### src/rtl/mips_alu.sv
// Execute-stage integer ALU for the MIPS datapath.
// Result and status flags are registered with one cycle of latency.
module mips_alu #(
  parameter int WIDTH = 32
) (
  input  logic             clk,
  input  logic             rst,
  input  logic [WIDTH-1:0] A,
  input  logic [WIDTH-1:0] B,
  input  logic [3:0]       control,
  output logic [WIDTH-1:0] S,
  output logic             carryout,
  output logic             zero,
  output logic             overflow
);

  localparam logic [3:0] OP_AND = 4'b0000;
  localparam logic [3:0] OP_OR  = 4'b0001;
  localparam logic [3:0] OP_ADD = 4'b0010;
  localparam logic [3:0] OP_SUB = 4'b0110;
  localparam logic [3:0] OP_SLT = 4'b0111;
  localparam logic [3:0] OP_NOR = 4'b1100;

  logic [WIDTH:0]   sum;
  logic [WIDTH:0]   diff;
  logic             ovf_add;
  logic             ovf_sub;
  logic             lt;
  logic [WIDTH-1:0] s_nxt;
  logic             c_nxt;
  logic             v_nxt;

  assign sum  = {1'b0, A} + {1'b0, B};
  assign diff = {1'b0, A} + {1'b0, ~B}
              + {{WIDTH{1'b0}}, 1'b1};

  assign ovf_add = (A[WIDTH-1] == B[WIDTH-1])
                && (sum[WIDTH-1] != A[WIDTH-1]);
  assign ovf_sub = (A[WIDTH-1] != B[WIDTH-1])
                && (diff[WIDTH-1] != A[WIDTH-1]);

  // Sign of the difference corrected by overflow gives a true signed compare.
  assign lt = diff[WIDTH-1] ^ ovf_sub;

  always_comb begin
    s_nxt = '0;
    c_nxt = 1'b0;
    v_nxt = 1'b0;
    case (control)
      OP_AND: s_nxt = A & B;
      OP_OR:  s_nxt = A | B;
      OP_ADD: begin
        s_nxt = sum[WIDTH-1:0];
        c_nxt = sum[WIDTH];
        v_nxt = ovf_add;
      end
      OP_SUB: begin
        s_nxt = diff[WIDTH-1:0];
        c_nxt = diff[WIDTH];
        v_nxt = ovf_sub;
      end
      OP_SLT: s_nxt = {{(WIDTH-1){1'b0}}, lt};
      OP_NOR: s_nxt = ~(A | B);
      default: s_nxt = '0;
    endcase
  end

  always_ff @(posedge clk or posedge rst) begin
    if (rst) begin
      S        <= '0;
      carryout <= 1'b0;
      zero     <= 1'b1;
      overflow <= 1'b0;
    end else begin
      S        <= s_nxt;
      carryout <= c_nxt;
      zero     <= ~|s_nxt;
      overflow <= v_nxt;
    end
  end

endmodule

### config.mk
export PLATFORM = asap7
export DESIGN_NAME = mips_alu
export DESIGN_NICKNAME = d
export VERILOG_FILES = /design/src/rtl/mips_alu.sv
export SDC_FILE = /design/constraint.sdc
export NUM_CORES = 1
export LEC_CHECK = 0
export ABC_CLOCK_PERIOD_IN_PS = 710
export BUFFER_PORTS_ARGS = -buffer_cell BUFx4_ASAP7_75t_R
export CORE_MARGIN = 0.75
export CORE_UTILIZATION = 50
export CORNER = TC
export CTS_BUF_LIST = BUFx4_ASAP7_75t_R
export CTS_CLUSTER_SIZE = 40
export DETAILED_ROUTE_END_ITERATION = 10
export PLACE_DENSITY = 0.76
export SLEW_MARGIN = 10
export SYNTH_ARGS = -nofsm -noshare
export SYNTH_HDL_FRONTEND = slang
export SYNTH_SLANG_ARGS = --single-unit
### constraint.sdc
# times in ps, capacitances in fF
create_clock -name clk -period 710 [get_ports clk]
set_input_delay 142 -clock clk [delete_from_list [all_inputs] [get_ports clk]]
set_output_delay 142 -clock clk [all_outputs]
set_load 0.5 [all_outputs]
==> results of run 1 <==
==> flip-flops by register name, indices dropped and copies added, names as in the netlist <==
signal / flops
zero: 1
overflow: 1
carryout: 1
S: 32
==> per-stage QoR <==
| stage | std cells | util | power (mW) |
|---|---|---|---|
| 3_5_place_dp | 1200 | 0.5421 | 0.2588 |
| 5_1_grt | 1208 | 0.5464 | 0.3078 |
| 6_report | 1208 | 0.5464 | 0.2982 |
| 2_1_floorplan | 1050 | - | 0.2229 |
| 4_1_cts | 1208 | 0.5464 | 0.2964 |
| 3_3_place_gp | 1200 | 0.5421 | 0.2577 |
==> routing by layer <==
metal  GRT usage  vias up
M1             -     3718
M2        0.3090     5370
M3        0.2449      810
M4       0.02791       85
M5       0.02028        2
M6             0        0
M7             0        -
==> power by group through the flow <==
stage / clock, mW / sequential [mW] / combinational [mW]
final: 0.0385 / 0.0512 / 0.209
after global routing: 0.0401 / 0.0514 / 0.216
after CTS: 0.0385 / 0.0512 / 0.207
after detailed placement: 0 / 0.0525 / 0.206
after global placement: 0 / 0.0525 / 0.205
after floorplan: 0 / 0.0523 / 0.171
==> logic make-up after synthesis <==
| kind of cell | synth area share |
|---|---|
| AND/OR/NAND/NOR | 0.2776 |
| XOR/XNOR | 0.09509 |
| flip-flops | 0.1142 |
| adder cells (fa/ha/maj) | 0.06800 |
| other | 0.0003764 |
| AO/OA/AOI/OAI | 0.3309 |
| buffers and inverters | 0.1138 |
==> cells in the final DEF (no fill, tap or decap), drive strengths merged, types with 21 or more instances in the layout <==
cell / synthesis / final
OA211: 23 / 23
DFFASRHQN: 35 / 35
MAJ: 57 / 57
AND4: 26 / 26
INV: 128 / 130
AO32: 25 / 25
BUF: 73 / 116
NAND2: 59 / 59
TIEHI: 1 / 35
OR3: 24 / 24
OA21: 37 / 37
OR2: 24 / 24
NOR2: 40 / 40
XNOR2: 45 / 45
AND3: 41 / 41
AND2: 95 / 95
AO21: 85 / 85
XOR2: 23 / 23
AO221: 21 / 21
==> worst min path at each step <==
stage                               endpoint  slack [ps]  cells after the start
after floorplan              S[29]$_DFF_PP0_         161                      2
after global placement    overflow$_DFF_PP0_         184                      2
after detailed placement  overflow$_DFF_PP0_         184                      2
after CTS                 overflow$_DFF_PP0_         119                      2
after global routing      overflow$_DFF_PP0_         119                      2
final                     overflow$_DFF_PP0_         120                      2
==> layout make-up <==
type	instances	area [µm²]
sequential	35	13.27
inverter	128	5.730
fill	1290	104.4
clock inverter	3	0.4811
tap	112	3.266
multi-input combinational	779	89.68
tie	35	1.531
clock buffer	5	0.5103
timing repair buffer	111	11.34
==> impl_summary.md, run 1 <==
Outcome
The flow ran to the end, and the final reports show no timing, DRC or antenna violations.

Timing
The count of pins over their slew limit is 0. On the final layout, the worst hold slack is 119.8 ps. Measured against its own limit, the worst slew margin works out to 0.5462. Of the available clock period, the critical path in the final layout requires 0.7830.

The count of final setup violators is 0. The timing-limited maximum frequency is 1799 MHz. Setup repair after global routing left no endpoint under its margin.

The time the worst path needs with I/O delays and setup is 555.9 ps. The final number of hold-violating endpoints came to 0. The worst-case setup margin in the final layout is 154.1 ps.

At the pin with the least slew margin, the transition time is 145.2 ps. Summed over all failing endpoints, the final setup total negative slack is 0 ps.

Finish
For this run, the post-layout net count is 1167. The final instance area is 125.8 µm². The area added between synthesis and finish is 8.255%. The fraction of layout cells with a size suffix above 1 is 0.4188. The number of antenna diodes in the final layout is 0.

Place
Timing analysis after detailed placement gives a worst setup slack of 92.04 ps. The congestion estimate from routability-driven global placement came to 0.6151. In this run the tool buffered the top-level ports with 104 buffer cells. Detailed placement finished with a half-perimeter wire length of 2.408 mm. In this run the cell area measured after placement is 124.8 µm².

Worst setup path
The worst endpoint data arrival time is 597 ps. The cell with the biggest individual delay on the critical path is OR5x2. The worst setup path is captured at a register.

The launching instance or port of the critical path is A[0]. For this run, the slowest stage of the critical path takes 65 ps. STA classifies the critical path startpoint as an input pin.

The capturing element of the worst setup path is zero$_DFF_PP1_. Among cell families on the critical path, the largest total delay comes from simple AND/OR/NAND/NOR gates. The maximum net fanout on the critical path is 9.

The worst setup path is of the in2reg kind. The required time at the worst-slack endpoint is 751 ps. The sum of buffers and inverters on the critical path is 3. In this run the number of cells on the critical path is 15.

Walking the worst path, the cells encountered are BUFx4 -> INVx1 -> AND2x2 -> FAx1 -> INVx1 -> MAJx3 -> AOI211x1 -> OR5x2 -> AOI21x1 -> OA31x2 -> OA211x2 -> AND5x1 -> AND4x1 -> AND4x1 -> AND4x2.

Clocking
Clock tree synthesis inserted a total of 5 buffers. The number of instances resized during post-cts repair is 0. In this run the post-CTS setup repair buffer count came out at 0. The tree is rooted in a BUFx4. The hold buffer count at CTS is 0.

Counting every sink on the clock net gives 35. TritonCTS built the clock tree. In this run the number of H-tree levels came out at 2. No sink is reached through more buffers than the 2 on the longest clock path. After clock tree synthesis, the clock-pin slew on the worst setup and hold paths is 24 ps.

Die
The overall die width is 16.75 µm. The area of the core region is 230.2 µm². The area of the die is 280.4 µm². For this configuration, the core starts out at a cell density of 0.5047. The cell row count is 56.

The number of primary I/O pins is 105. The vertical extent of the die is 16.75 µm.

Run
The tool flagged a number of max-cap violations equal to 0.

Synth
The share of Yosys cell area claimed by the top area cell type is 0.1142. The synthesized instance count is 1016. Synthesis inferred 35 register bits. The synthesized netlist occupies a cell area of 116.2 µm². The share of the Yosys chip area taken by registers is 0.1142. Counting flops with an async set or reset pin after synthesis yields a share of 1.000.

By count the netlist is led by INVx1, AND2x2, AO21x1. The dominant register cell in the synthesized netlist is DFFASRHQNx1. After synthesis, the cell types taking the most area are DFFASRHQNx1, AND2x2, MAJx2, AO21x1, XNOR2x2.

The synthesized area per cell is 0.1144 µm². For this run, the number of Yosys warnings is 1. The library cell occupying the most area in the post-synthesis netlist is DFFASRHQNx1. The number of library cell types mapped by synthesis is 57. The most instantiated library cell after synthesis is INVx1.

Min path
The startpoint identified for the worst hold timing path is B[31]. The class of the worst hold path is in2reg.

Drt
The violation count after the first detailed-routing iteration is 290. The post-detailed-route DRC marker count is 0. The final layout contains routed wiring with a total length of 2.954 mm. The number of nets still failing antenna checks after routing is 0.

The total number of vias is 9985. Dividing the detail-routed wire length by the instance count gives 2.445 µm. The routed length on M3 is 1.396 mm. The first TritonRoute pass finished after 4 iterations. The detailed router put a total of 1.074 mm of wire on M2. The M4 wirelength from detailed routing is 418 µm. The via-per-instance ratio is 8.266.

Power
The share of total power dissipated in the clock network is 0.129. The total power per unit cell area is 2370 mW/mm². The fraction of power spent switching nets is 0.4481.

For this design the total switching power over the nets is 133.6 µW. The combinational fraction of design power is 0.699. The leakage power total is 93.90 nW. The internal power of the cells totals 164.5 µW. Of the total power, registers draw 0.172. VDD sags by at most 1.102 mV.

GRT
The first global-routing pass estimated 4.491 mm of wire. The via count of the first global-routing pass is 8624. The total routing usage reported by global routing is 0.1239.

The total overflow reported by the global router is 0. Entering global routing, the biggest net connects 37 pins.
(Power assumes the default switching activity.)
==> run 2: changes to the inputs <==
--- a/config.mk
+++ b/config.mk
@@ -5,7 +5,7 @@
 export SDC_FILE = /design/constraint.sdc
 export NUM_CORES = 1
 export LEC_CHECK = 0
-export ABC_CLOCK_PERIOD_IN_PS = 710
+export ABC_CLOCK_PERIOD_IN_PS = 520
 export BUFFER_PORTS_ARGS = -buffer_cell BUFx4_ASAP7_75t_R
 export CORE_MARGIN = 0.75
 export CORE_UTILIZATION = 50
==> constraint.sdc (replaced) <==
# times in ps, capacitances in fF
create_clock -name clk -period 520 [get_ports clk]
set_input_delay 104 -clock clk [delete_from_list [all_inputs] [get_ports clk]]
set_output_delay 104 -clock clk [all_outputs]
set_load 0.5 [all_outputs]
==> run 2 against run 1 <==
Compared with the run above:
- via count rose by 3.1%
- design area grew 6.0%
- die area is the same
- largest power group unchanged
- sequential power up 37%
- core utilization is 3.3 points higher
- largest cell class unchanged
- final cell count rose by 7.0%
- clock power grew 24%
- critical path depth did not move
- power is 42% higher
- worst setup slack worse by 120 ps
==> impl_summary.md, run 2 (synthesis gave the netlist of run 1 again) <==
Drt
The number of iterations in the first detailed-routing pass is 4 (unchanged). The detail-routed net length per standard cell is 2.321 µm (-5.1%). The routed length on M3 is 1.429 mm (+2.4%). The number of nets still failing antenna checks after routing is 0 (unchanged).

The top layer reached by signal wires is M5. The total number of vias is 10290 (+3.1%). The wire length after detailed routing is 3.001 mm (+1.6%). The violation count after the first detailed-routing iteration was 253 (-13%). The detailed-routing wirelength on M2 came to 1.033 mm (-3.8%). The M4 wirelength from detailed routing is 455 µm (+8.9%). The post-detailed-route DRC marker count was 0 (unchanged).

The via-per-instance ratio is 7.961 (-3.7%).

Worst setup path
The sum of buffers and inverters on the critical path is 3 (unchanged). The maximum net fanout on the critical path was 4 (-5). In this design, the largest share of critical-path delay is due to simple AND/OR/NAND/NOR gates. The worst endpoint data arrival time is 529 ps (-68 ps). The worst setup path is of the in2reg kind. Walking the worst path, the cells encountered are BUFx4 -> INVx5 -> AND2x4 -> FAx1 -> INVx1 -> MAJx3 -> AO211x2 -> AND5x1 -> OA211x2 -> OA211x2 -> AO22x1 -> AND5x1 -> AND4x1 -> AND4x1 -> AND4x2. The kind of start point of the critical path is an input pin. STA classifies the critical path endpoint as a register. The delay contributed by the slowest stage of the critical path is 44 ps (-21 ps). The required time at the worst-slack endpoint is 559 ps (-192 ps). The cell with the biggest individual delay on the critical path is AND5x1.

Run
The number of maximum-capacitance constraint violations is 0 (unchanged).

Place
The final estimated routing congestion in global placement was 0.6138 (-0.21%). The post-place setup slack came to -28.75 ps (-120.8 ps). The total half-perimeter wirelength after legalization and detailed placement is 2.525 mm (+4.9%).

The total of buffers placed on input and output ports is 104 (unchanged).

Timing
Setup repair after global routing left no endpoint under its margin. The worst slew margin relative to its limit is 0.6838 (+0.1376). The worst-case setup margin in the final layout is 29.90 ps (-124.2 ps). The period utilization is 0.9425.

The count of final setup violators is 0 (unchanged). The timing-limited maximum frequency is 2040 MHz. The transition time of the tightest slew-check pin is 101.2 ps (-44.03 ps). The time the worst path needs with I/O delays and setup is 490.1 ps.

The final number of hold-violating endpoints is 0 (unchanged). The count of pins over their slew limit came to 0 (unchanged).

Min path
The class of the worst hold path is in2reg.

Finish
The share of the core filled with cells in the final layout is 0.5792 (+0.03280). The number of antenna cells inserted was 0 (unchanged). The number of flip-flops under the largest register name is 32 (unchanged). In the layout the commonest cells are INVx1, BUFx4, AND2x2. The register bank with the most flops is S. The area growth from synthesis to layout is 14.75%. The fraction of layout cells with a size suffix above 1 is 0.4615 (+0.04268). The total number of nets in the final design is 1252 (+7.3%). The most common cell after layout, fill and taps aside is INVx1.

Die
The starting density of the core is 0.5047 (unchanged). The vertical extent of the die is 16.75 µm (unchanged). The number of primary I/O pins was 105 (unchanged). The area of the die is 280.4 µm² (unchanged). The cell row count is 56 (unchanged). The area of the core region is 230.2 µm² (unchanged). The overall die width is 16.75 µm (unchanged).

Power
The total chip power is 424.9 µW (+42%). The total power per unit cell area is 3186 mW/mm² (+34%). The leakage power total is 104.7 nW (+11%). The worst voltage drop across the vdd grid was 1.591 mV (+44%).

Clocking
The post-CTS setup buffer count is 0 (unchanged). The number of buffers added by the clock tree synthesis step is 5 (unchanged). The count of clock tree sinks is 35 (unchanged). The clock tree root driver cell is BUFx4. The H-tree depth reported by CTS is 2 (unchanged). The TritonCTS clock tree is done.

The largest buffer count on any clock path is 2 (unchanged). The clock slew at the register clock pins of the worst setup and hold paths is 22 ps (-2 ps). The number of instances resized during post-cts repair is 0 (unchanged). The hold buffer count at CTS is 0 (unchanged).

GRT
The total routing usage reported by global routing is 0.1271 (+0.003184). The first-pass GRT wire length is 4.601 mm (+2.4%). The via count of the first global-routing pass is 9078 (+5.3%). The total overflow reported by the global router is 0 (unchanged). The pin count of the biggest net entering global routing is 36 (-2.7%).

Outcome
The flow ran to the end, and the final reports show no timing, DRC or antenna violations.
-- run 2: worst paths after layout --
| check | start | end | slack [ps] | cells past startpoint |
|---|---|---|---|---|
| max | A[0] | zero$_DFF_PP1_ | 30 | 15 |
| max in group asynchronous | rst | zero$_DFF_PP1_ | 378 | 3 |
| min in group asynchronous | rst | S[19]$_DFF_PP0_ | 91 | 3 |
| min | B[31] | overflow$_DFF_PP0_ | 84 | 2 |
-- run 2: metrics by stage --
stage / hold slack (ps) / cells / instance area (µm²) / setup TNS, ps
finish: 84.33 / 1293 / 133.4 / 0
global route: 81.86 / 1293 / 133.4 / 0
CTS: 82.19 / 1293 / 133.4 / 0
detailed placement: 146.2 / 1285 / 132.7 / -28.75
global placement: 146.3 / 1285 / 132.7 / -24.19
floorplan: 122.5 / 1050 / 118.0 / -6.144
-- run 2: area by class of cell --
cell class | count | area [µm²]
inverter | 128 | 5.788
clock inverter | 3 | 0.1895
fill | 1276 | 96.88
tap | 112 | 3.266
timing repair buffer | 196 | 19.07
multi-input combinational | 779 | 89.74
clock buffer | 5 | 0.5103
sequential | 35 | 13.27
tie | 35 | 1.531
-- run 2: routing by layer --
layer	GRT usage	vias to the layer above
M2	0.3025	5435
M7	0	-
M1	-	3888
M6	0	0
M4	0.03335	96
M3	0.2553	874
M5	0.02680	0
-- run 2: where the power goes --
| part | internal [mW] | leakage, nW | total (mW) | switching [mW] |
|---|---|---|---|---|
| clock | 0.0192 | 0.776 | 0.0476 | 0.0284 |
| sequential | 0.0675 | 5.62 | 0.0700 | 0.00242 |
| combinational | 0.154 | 98.3 | 0.307 | 0.153 |
| total | 0.241 | 105 | 0.425 | 0.184 |
==> run 3: changes to the inputs <==
--- a/config.mk
+++ b/config.mk
@@ -10,7 +10,7 @@
 export CORE_MARGIN = 0.75
 export CORE_UTILIZATION = 50
 export CORNER = TC
-export CTS_BUF_LIST = BUFx4_ASAP7_75t_R
+export CTS_BUF_LIST = BUFx8_ASAP7_75t_R
 export CTS_CLUSTER_SIZE = 40
 export DETAILED_ROUTE_END_ITERATION = 10
 export PLACE_DENSITY = 0.76
==> run 3 against run 2 <==
Compared with the run above:
- critical path depth did not move
- fmax shrank 1.7%
- die area unchanged
- largest cell class unchanged
- worst hold slack gained 11 ps
- first-iteration DRC count down 6.7%
==> impl_summary.md, run 3 (synthesis gave the netlist of run 1 again) <==
Die
The vertical extent of the die is 16.75 µm (unchanged). The starting density of the core came to 0.5047 (unchanged). The overall die width is 16.75 µm (unchanged). The number of primary I/O pins is 105 (unchanged).

The area of the core region came to 230.2 µm² (unchanged). The cell row count is 56 (unchanged). The area of the die is 280.4 µm² (unchanged).

Place
The total half-perimeter wirelength after legalization and detailed placement is 2.525 mm (unchanged). The number of placed instances, taps included came to 1285 (unchanged). The total of buffers placed on input and output ports is 104 (unchanged). The final estimated routing congestion in global placement is 0.6138 (unchanged).

GRT
The first-pass GRT wire length is 4.607 mm (+0.13%). The pin count of the biggest net entering global routing is 36 (unchanged). The total overflow reported by the global router is 0 (unchanged). The via count of the first global-routing pass is 9089 (+0.12%).

The total routing usage reported by global routing is 0.1271 (about the same).

Timing
The transition time of the tightest slew-check pin came to 101.7 ps (+0.5445 ps). The worst slew margin relative to its limit is 0.6821 (-0.001702). The final number of hold-violating endpoints is 0 (unchanged).

The timing-limited maximum frequency is 2006 MHz (-1.7%). The count of final setup violators is 0 (unchanged). The final sum of negative setup slack came to 0 ps (unchanged). The count of pins over their slew limit was 0 (unchanged). The period utilization was 0.9585 (+0.01601).

The time the worst path needs with I/O delays and setup is 498.4 ps (+8.324 ps). Setup repair after global routing left no endpoint under its margin.

Clocking
The post-CTS setup buffer count came to 0 (unchanged). TritonCTS built the clock tree. The clock slew at the register clock pins of the worst setup and hold paths was 15 ps (-7 ps).

In this run the clock root is driven by a BUFx8. The count of clock tree sinks is 35 (unchanged). The hold buffer count at CTS is 0 (unchanged). The number of instances resized during post-cts repair is 0 (unchanged). The H-tree depth reported by CTS is 2 (unchanged). The number of buffers added by the clock tree synthesis step came to 5 (unchanged). The largest buffer count on any clock path is 2 (unchanged).

Drt
The total number of vias is 10190 (-1.0%). The via-per-instance ratio is 7.877 (-1.0%). The violation count after the first detailed-routing iteration was 236 (-6.7%).

The wire length after detailed routing is 2.998 mm (about the same). The detailed-routing wirelength on M2 came to 1.015 mm (-1.7%). The post-detailed-route DRC marker count was 0 (unchanged). The routed length on M3 was 1.429 mm (unchanged). The number of nets still failing antenna checks after routing is 0 (unchanged).

The number of iterations in the first detailed-routing pass was 4 (unchanged). The M4 wirelength from detailed routing came to 473 µm (+4.0%). The detail-routed net length per standard cell is 2.319 µm (about the same).

Finish
The total number of nets in the final design is 1252 (unchanged). The number of flip-flops under the largest register name is 32 (unchanged). The fraction of layout cells with a size suffix above 1 was 0.4615 (unchanged). The filler-free cell count of the finished design is 1293 (unchanged). The number of fill cells in the layout is 1276 (unchanged). The register with the most flip-flops in the final layout is S. Leaving out fill and tap cells, the most frequent cells in the layout are INVx1, BUFx4, AND2x2. The library cell used most frequently in the layout, excluding fill and tap cells, is INVx1. The sequential standard cell area is 13.27 µm² (unchanged). The area growth from synthesis to layout is 15.17%. The area of the multi-input gates is 89.74 µm² (unchanged). The number of antenna cells inserted is 0 (unchanged).

Worst setup path
Traced cell by cell, the critical path runs through BUFx4 -> INVx5 -> AND2x4 -> FAx1 -> INVx1 -> MAJx3 -> AO211x2 -> AND5x1 -> OA211x2 -> OA211x2 -> AO22x1 -> AND5x1 -> AND4x1 -> AND4x1 -> AND4x2. The required time at the worst-slack endpoint came to 550 ps (-9 ps). The worst setup path category is in2reg. The dominant delay contributor by cell family on the critical path is simple AND/OR/NAND/NOR gates. STA classifies the critical path endpoint as a register. The worst endpoint data arrival time is 529 ps (about the same).

The worst setup path is launched from an input pin. The maximum net fanout on the critical path came to 4 (unchanged). The number of stages on the worst setup path is 15 (unchanged).

The delay contributed by the slowest stage of the critical path was 44 ps (about the same). The sum of buffers and inverters on the critical path was 3 (unchanged). The cell with the biggest individual delay on the critical path is AND5x1.

Min path
The capture endpoint of the worst hold path is overflow$_DFF_PP0_. The instance count along the most critical hold path is 2 (unchanged). The class of the worst hold path is in2reg. In this run the most critical hold path is launched from B[31].

Power
The fraction of power spent switching nets came to 0.4125 (-0.02003). The worst voltage drop across the vdd grid came to 1.794 mV (+13%). The leakage power total was 105.5 nW (+0.75%). The net load switching power was 184.5 µW (+0.37%). The combinational fraction of design power came to 0.687 (-0.036). The design internal power came to 262.6 µW (+9.0%). The portion of total power attributed to the clock network came to 0.156 (+0.044). The part of the total power dissipated in sequential elements was 0.157 (-0.008).

The total power per unit cell area is 3341 mW/mm² (+4.9%).

Run
The number of maximum-capacitance constraint violations is 0 (unchanged).

Outcome
The flow ran to the end, and the final reports show no timing, DRC or antenna violations.
## run 3: cell count changes in the layout (fill, tap and decap cells not counted)
cell / delta
INVx2: -1
BUFx4: -5
BUFx8: +6
## run 3: routing by layer
metal	track usage	vias up	share of wire
M3	0.2556	854	0.48
M6	0	0	0
M4	0.03377	92	0.16
M5	0.02550	0	0.026
M1	-	3887	-
M2	0.3030	5352	0.34
M7	0	-	0
## run 3: cell type report
| type | instances | area share |
|---|---|---|
| multi-input combinational | 779 | 0.6705 |
| timing repair buffer | 196 | 0.1425 |
| sequential | 35 | 0.09913 |
| inverter | 128 | 0.04325 |
| tap | 112 | 0.02440 |
| tie | 35 | 0.01144 |
| clock buffer | 6 | 0.007843 |
| clock inverter | 2 | 0.0009804 |
## run 3: worst max path at each step
stage / startpoint / end / slack [ps]
2_1_floorplan: A[0] / zero$_DFF_PP1_ / -6
3_3_place_gp: A[0] / zero$_DFF_PP1_ / -24
3_5_place_dp: A[0] / zero$_DFF_PP1_ / -29
4_1_cts: A[0] / zero$_DFF_PP1_ / 24
5_1_grt: A[0] / zero$_DFF_PP1_ / 14
6_report: A[0] / zero$_DFF_PP1_ / 22
## run 3: stage by stage
stage	power, mW	instance area [µm²]	hold slack, ps	util	setup slack, ps
3_5_place_dp	0.3757	132.7	146.2	0.5762	-28.75
6_report	0.4472	133.8	95.06	0.5813	21.57
2_1_floorplan	0.3050	118.0	122.5	-	-6.144
5_1_grt	0.4621	133.8	93.07	0.5813	14.26
4_1_cts	0.4450	133.8	93.22	0.5813	23.90
3_3_place_gp	0.3738	132.7	146.3	0.5762	-24.19
## run 3: power by group through the flow
stage	Clock (mW)	Sequential (mW)	Combinational, mW
global placement	0	0.0716	0.302
CTS	0.0698	0.0705	0.305
floorplan	0	0.0714	0.234
global route	0.0724	0.0707	0.319
detailed placement	0	0.0717	0.304
finish	0.0696	0.0704	0.307
